--- src/rtl/up_down_counter_4.sv ---
// up_down_counter_4: free-running up/down counter, modulo 2^WIDTH, async active-high reset
module up_down_counter_4 #(
  parameter int WIDTH = 4
) (
  input  logic             clk,
  input  logic             reset,
  input  logic             up_down,
  output logic [WIDTH-1:0] counter
);
  logic [WIDTH-1:0] r_count;
  logic [WIDTH-1:0] w_next;
  always_comb w_next = up_down ? r_count + 1'b1 : r_count - 1'b1;
  always_ff @(posedge clk or posedge reset)
    if (reset) r_count <= '0;
    else r_count <= w_next;
  assign counter = r_count;
endmodule

--- config.mk ---
export PLATFORM = ihp-sg13g2
export DESIGN_NAME = up_down_counter_4
export DESIGN_NICKNAME = d
export VERILOG_FILES = /design/src/rtl/up_down_counter_4.sv
export SDC_FILE = /design/constraint.sdc
export NUM_CORES = 1
export LEC_CHECK = 0
export ABC_CLOCK_PERIOD_IN_PS = 800
export BUFFER_PORTS_ARGS = -buffer_cell sg13g2_buf_2
export CAP_MARGIN = 20
export CORE_AREA = 22 22 85 88
export CTS_BUF_LIST = sg13g2_buf_4 sg13g2_buf_8
export CTS_CLUSTER_SIZE = 8
export DETAILED_ROUTE_END_ITERATION = 6
export DIE_AREA = 0 0 107 110
export MAX_ROUTING_LAYER = Metal4
export SLEW_MARGIN = 20
export SYNTH_ARGS = -nofsm -noshare
export SYNTH_HDL_FRONTEND = slang
export SYNTH_SLANG_ARGS = --single-unit
--- constraint.sdc ---
create_clock -name clk -period 0.8 [get_ports clk]
set_input_delay 0.08 -clock clk [delete_from_list [all_inputs] [get_ports clk]]
set_output_delay 0.08 -clock clk [all_outputs]
set_load 0.1 [all_outputs]
# Yosys cells after proc, flatten, opt, wreduce, memory -nomap -nowiden
# Index checks and enable logic that the tools add are counted.
[classes] div=0 bitwise_logic=0 n_reduce_logical=0 n_lt_le_gt_ge=0 n_mul=0 muxes=1 shift=0 n_addsub=2 eq_ne=0
[ops] operator="adder 4 x 1 -> 4 bit, second input constant" count=1
[ops] operator="two-way mux 4 bit" count=1
[ops] operator="subtractor 4 x 1 -> 4 bit, second input constant" count=1
[totals] rom_bits=0 latchBits=0 mem_bits_rw=0 output_inout_bits=4 input_bits=3 n_memories=0 regBits=4

# Longest topological paths before layout
# Gate-level depths: netlist of the first run.
[depth] depth_word=2 depth_mapped=3

# Worst setup path before layout of the first run
# No wires, ideal clock.
[synth_timing] path_kind="reg-to-reg" startpoint="register r_count[1] (netlist: counter[1])" endpoint="register r_count[2] (netlist: counter[2])" setup_slack_ns=-0.182 path_stages_with_launch=4 setup_time_ns=0.138 path_buffers=0 synth_period_minus_slack_ns=0.982 arrival_ns=0.844 t_required_ns=0.662 path_cell_list="dfrbpq_1 -> and2_1 -> a21oi_1 -> xnor2_1"
[synth_between] elab_chain_len=2 word_cells_on_any_way=3
[synth_lines] item="start, declared" line_no="10" rtl="logic [WIDTH-1:0] r_count;"
[synth_lines] item="start signal, assigned" line_no="15" rtl="else r_count <= w_next;"
[synth_lines] item="subtractor 4 x 1 -> 4 bit / adder 4 x 1 -> 4 bit (equally long branches)" line_no="12" rtl="always_comb w_next = up_down ? r_count + 1'b1 : r_count - 1'b1;"
[synth_lines] item="two-way mux 4 bit *" line_no="12"
[synth_lines] item="named net w_next[2]" line_no="11" rtl="logic [WIDTH-1:0] w_next;"
# Mark *: on every way through the listed nets, which the timed path passes. The rest lies on a longest branch.

# Worst setup path in the final report of the first run
[layout_timing] startpoint="register r_count[1] (netlist: counter[1])" endpoint="output counter[1]"
[layout_rtl] item="end, declared" line_no="8" rtl="output logic [WIDTH-1:0] counter"
# No word-level cell between the ends.

==> impl_metrics.tcl, run 1 <==
set metrics [dict create \
    status "finished, final reports clean" \
    syn_area_um2 332.0 \
    drive_gt1_frac 0.5000 \
    crit_type "reg2out" \
    insertion_delay_ns 0.15 \
    post-synth-top-area-fraction 0.5902 \
    post-cts-setup-buffers 0 \
    wl_metal4_um 0 \
    num_vias 125 \
    cts_max_level 1 \
    rsz0062_at_grt "false" \
    worstPathMaxFanout 5 \
    fp.dieW_um 107 \
    finalHoldViolations 0 \
    drc 0 \
    drt_iter0_drc 2 \
    ys_types 7 \
    dieArea_um2 11770 \
    start_util 0.08217 \
    ys_seq_area_frac 0.5902 \
    cpPeakStageDelay_ns 0.23 \
    path_cells "buf_2" \
    ys_seq_elements 4 \
    utilization 0.1091 \
    maxClockFrequency_mhz 1492 \
    cp.arrival_ns 0.59 \
    cp_slowest_cell "buf_2" \
    timing.final.crit_share 0.8377 \
    drtAntennaViolNets 0 \
    fanout_violations 0 \
    tns_ns 0 \
    place_ws_ns 0.1751 \
    end_kind "output pin" \
    placementRows 17 \
    crit_buf_inv 1 \
    drt_wl_total_um 663 \
    wl_per_cell_um 25.50 \
    clk_path_buf_depth 2 \
    setup_viol 0 \
    grt_max_degree 7 \
    dieHeight_um 110 \
    largest_reg_flops 4 \
    design_area_um2 440.9 \
    start_kind "flop" \
    syn_avg_cell_area_um2 20.75 \
    powerDensity_nw_per_um2 2389 \
    leakagePower_nw 223.6 \
    grt_usage 0.01531 \
    portBuffers 6 \
    ios 7 \
    layout_commonest_cell "buf_2" \
    ir_drop_v 0.008115 \
    fin_skew_ns 0.002152 \
    n_tap_cell 0 \
    maxCapViolations 0 \
    whs_ns 0.1730 \
    hold_buffers 0 \
    holdCritPathClass "in2reg" \
    drtPass1Iterations 2 \
    core_um2 4041 \
    root_buffer "buf_4" \
    setup_slack_ns 0.1298 \
    yosys-top-cells-area "dfrbpq_1 59%, xnor2_1 17%, nor4_2 6.6%" \
    grt_pass1_vias 152 \
    ys_warn_count 1 \
    path_clk_slew_ns 0.03 \
    cts_made_buffers 3 \
    synth_area_leader_cell "dfrbpq_1" \
    mostFrequentLayoutCells "6 x buf_2, 4 x xnor2_1, 3 x inv_1, 3 x buf_4, 3 x dfrbpq_2" \
    cp.required_ns 0.72 \
    crit_family "buffers and inverters" \
    wl_metal2_um 246 \
    wl_metal3_um 417 \
    grt_pass1_wl_um 1051 \
    period_needed_ns 0.6702 \
    cts_tree "done" \
    drv_slew 0 \
    area_delta_synth_final_pct 32.79 \
    final_cell_count_no_fill 26 \
    slew_headroom 0.9133 \
    finalPower_mw 1.053 \
    syn_inst 16 \
    gp_congestion 0.6006 \
    synth_nets 19 \
    antenna_found_initial 0 \
    layout.nets 30 \
    vias_per_cell 4.808 \
    tightest_slew_ns 0.2174 \
    gr-total-overflow 0 \
    placed_area_um2 391.9 \
    clkSinkCount 4 \
    dp_cells 22 \
    diodes 0 \
    cts.repair.resized 0 \
]
report_power, final:
part	total, mW	switching, mW	internal, mW
clock network	0.198	0.0583	0.140
registers	0.439	0.0530	0.386
logic	0.416	0.314	0.102
total	1.05	0.425	0.628
cell type report:
type / count / area, um^2
flip-flops and latches: 4 / 201.4
inverters: 2 / 10.89
fillers: 322 / 3600
multi-input cells: 10 / 125.2
clock inverters: 1 / 5.443
clock buffers: 3 / 43.55
repair buffers: 6 / 54.43
routing by layer:
layer,vias up,track usage,part of all wire
Metal3,0,0.02548,0.63
Metal1,75,-,-
Metal4,0,0,0
Metal2,50,0.01757,0.37
Metal5,-,-,0
final timing paths:
path	end	startpoint	slack, ns	cells past startpoint
max in group asynchronous	counter[1]$_DFF_PP0_	reset	0.58	2
worst max register to register	counter[3]$_DFF_PP0_	counter[0]$_DFF_PP0_	0.18	3
worst max-delay path	counter[1]	counter[1]$_DFF_PP0_	0.13	1
min in group asynchronous	counter[2]$_DFF_PP0_	reset	0.20	2
worst min-delay path	counter[1]$_DFF_PP0_	up_down	0.17	3
worst min register to register	counter[3]$_DFF_PP0_	counter[3]$_DFF_PP0_	0.28	1
Yosys cell counts, drive strengths merged:
cell / n
dfrbpq: 4
xnor2: 4
a21oi: 2
and2: 2
inv: 2
nor3: 1
nor4: 1
cells by family after synthesis:
family / after synthesis / synth area share
xor+xnor: 4 / 0.1749
flops: 4 / 0.5902
simple gates: 4 / 0.1475
compound gates: 2 / 0.05464
buf+inv: 2 / 0.03279
(Power assumes the default switching activity.)
==> run 2: changes to the inputs <==
--- a/config.mk
+++ b/config.mk
@@ -5,6 +5,7 @@
 export SDC_FILE = /design/constraint.sdc
 export NUM_CORES = 1
 export LEC_CHECK = 0
+export ABC_AREA = 1
 export ABC_CLOCK_PERIOD_IN_PS = 800
 export BUFFER_PORTS_ARGS = -buffer_cell sg13g2_buf_2
 export CAP_MARGIN = 20
==> run 2 against run 1 <==
Compared with the run above: clock power hardly changed; highest routed layer unchanged; worst hold slack better by 0.020 ns; register-to-register slack hardly changed; sequential power is 11% lower; critical path depth stayed put.
==> impl_metrics.tcl, run 2 <==
set metrics [dict create \
    dp_cells 29 \
    maxClockFrequency_mhz 1492 \
    wl_metal2_um 382 \
    clk_path_buf_depth 2 \
    final_cell_count_no_fill 33 \
    cts.repair.resized 0 \
    grt_use_metal3 0.01242 \
    ir_drop_v 0.002633 \
    busiest_layer "Metal2" \
    grt_pass1_wl_um 1044 \
    fp.dieW_um 107 \
    yosys-top-cells-area "dfrbpq_1 52%, xnor2_1 12%, nand2_1 7.7%" \
    synth_nets 26 \
    cpPeakStageDelay_ns 0.23 \
    powerDensity_nw_per_um2 1893 \
    cts_max_level 1 \
    dieHeight_um 110 \
    post-cts-setup-buffers 0 \
    rsz0062_at_grt "false" \
    fanout_violations 0 \
    grt_max_degree 6 \
    antenna_found_initial 0 \
    dp_hpwl_um 551 \
    status "finished, final reports clean" \
    ys_seq_area_frac 0.5217 \
    root_buffer "buf_4" \
    mostFrequentLayoutCells "6 x buf_2, 4 x nand2_1" \
    cp.required_ns 0.72 \
    crit_buf_inv 1 \
    synth_area_leader_cell "dfrbpq_1" \
    setup_viol 0 \
    insertion_delay_ns 0.16 \
    cp.arrival_ns 0.59 \
    use_metal2 0.02778 \
    largest_reg_flops 4 \
    ys_types 11 \
    vias_per_cell 4.576 \
    ys_warn_count 1 \
    synthTopCellsByCount "4 x dfrbpq_1, 4 x nand2_1, 3 x xnor2_1" \
    whs_ns 0.1932 \
    path_clk_slew_ns 0.03 \
    grt_pass1_vias 148 \
    reg2reg_depth 5 \
    drt_wl_total_um 659 \
    gp_congestion 0.5532 \
    end_kind "output pin" \
    maxCapViolations 0 \
    crit_family "buffers and inverters" \
    area_delta_synth_final_pct 28.99 \
    period_needed_ns 0.6703 \
    syn_inst 23 \
    syn_avg_cell_area_um2 16.33 \
    placementRows 17 \
    cp.depth 1 \
    wl_metal4_um 0 \
    wl_metal3_um 277 \
    clkSinkCount 4 \
    tns_ns 0 \
    post-synth-top-area-fraction 0.5217 \
    ys_seq_elements 4 \
    core_um2 4041 \
    drt_iter0_drc 1 \
    wl_per_cell_um 19.97 \
    diodes 0 \
    crit_type "reg2out" \
    synth_ff_type "dfrbpq_1" \
    num_vias 151 \
    finalHoldViolations 0 \
    n_tap_cell 0 \
    drtAntennaViolNets 0 \
    n_fill_cell 315 \
    syn_area_um2 375.6 \
    drc 0 \
    leakagePower_nw 222.3 \
    utilization 0.1199 \
    start_kind "flop" \
    tightest_slew_ns 0.2166 \
    slew_headroom 0.9136 \
    hold_buffers 0 \
    holdCritPathClass "in2async" \
    use_metal4 0 \
    worstPathMaxFanout 4 \
    cts_tree "done" \
    grt_usage 0.01332 \
    layout.nets 37 \
    dieArea_um2 11770 \
    drtPass1Iterations 2 \
    layout_commonest_cell "buf_2" \
    path_cells "buf_2" \
    drv_slew 0 \
    fin_skew_ns 0.004108 \
    cts_made_buffers 3 \
    portBuffers 6 \
    cp_slowest_cell "buf_2" \
    timing.final.crit_share 0.8379 \
    ios 7 \
    gr-total-overflow 0 \
    start_util 0.09295 \
    drive_gt1_frac 0.5152 \
]
## run 2: cell count changes after synthesis, moves of 2 or more
cell and delta:
inv_2 +2, and2_1 -2, inv_4 +2, nand2_1 +4, nand4_1 +2
## run 2: cell families (layout without fill, tap and decap cells)
| group | after synthesis | count (layout) | share of synthesized area |
|---|---|---|---|
| buffers and inverters | 6 | 16 | 0.1256 |
| DFF | 4 | 4 | 0.5217 |
| xor gates and xnor gates | 3 | 3 | 0.1159 |
| AOI/OAI and AO/OA | 1 | 1 | 0.02415 |
| and+or+nand+nor | 9 | 9 | 0.2126 |
## run 2: cell type report
cell class | count | area, um^2 | area share
multi-input cells | 13 | 132.5 | 0.2734
clock buffers | 3 | 43.55 | 0.08989
flip-flops and latches | 4 | 201.4 | 0.4157
inverters | 6 | 47.17 | 0.09738
repair buffers | 6 | 54.43 | 0.1124
clock inverters | 1 | 5.443 | 0.01124
## run 2: where the power goes
group	switching, mW	internal (mW)	total [mW]
combinational	0.248	0.0813	0.329
clock	0.0579	0.140	0.198
sequential	0.0386	0.351	0.390
## run 2: path summary, 6_finish.rpt
path | start | endpoint | slack, ns
worst max-delay path | counter[2]$_DFF_PP0_ | counter[2] | 0.13
worst min-delay path | reset | counter[1]$_DFF_PP0_ | 0.19
worst max register to register | counter[1]$_DFF_PP0_ | counter[3]$_DFF_PP0_ | 0.17
worst min register to register | counter[0]$_DFF_PP0_ | counter[0]$_DFF_PP0_ | 0.28
max in group asynchronous | reset | counter[0]$_DFF_PP0_ | 0.58
min in group clk | up_down | counter[2]$_DFF_PP0_ | 0.20
## run 2: metal layers
layer	up-vias	share of wire
Metal2	55	0.58
Metal5	-	0
Metal1	96	-
Metal3	0	0.42
Metal4	0	0
## run 2: through the flow
stage          power, mW  cell area [um^2]  worst slack (ns)
6_report          0.9170             484.4            0.1297
5_1_grt           0.9598             484.4            0.1025
4_1_cts           0.9284             484.4            0.1182
3_5_place_dp      0.7268             435.5            0.1685
3_3_place_gp      0.7222             435.5            0.1852
2_1_floorplan     0.6635             381.0           0.02552
## run 2: worst reg2reg max path, delay by kind of cell (launching register included)
kind,cells,stage delay (ns)
buf+inv,1,0.04
simple gates,4,0.28
flops,1,0.20
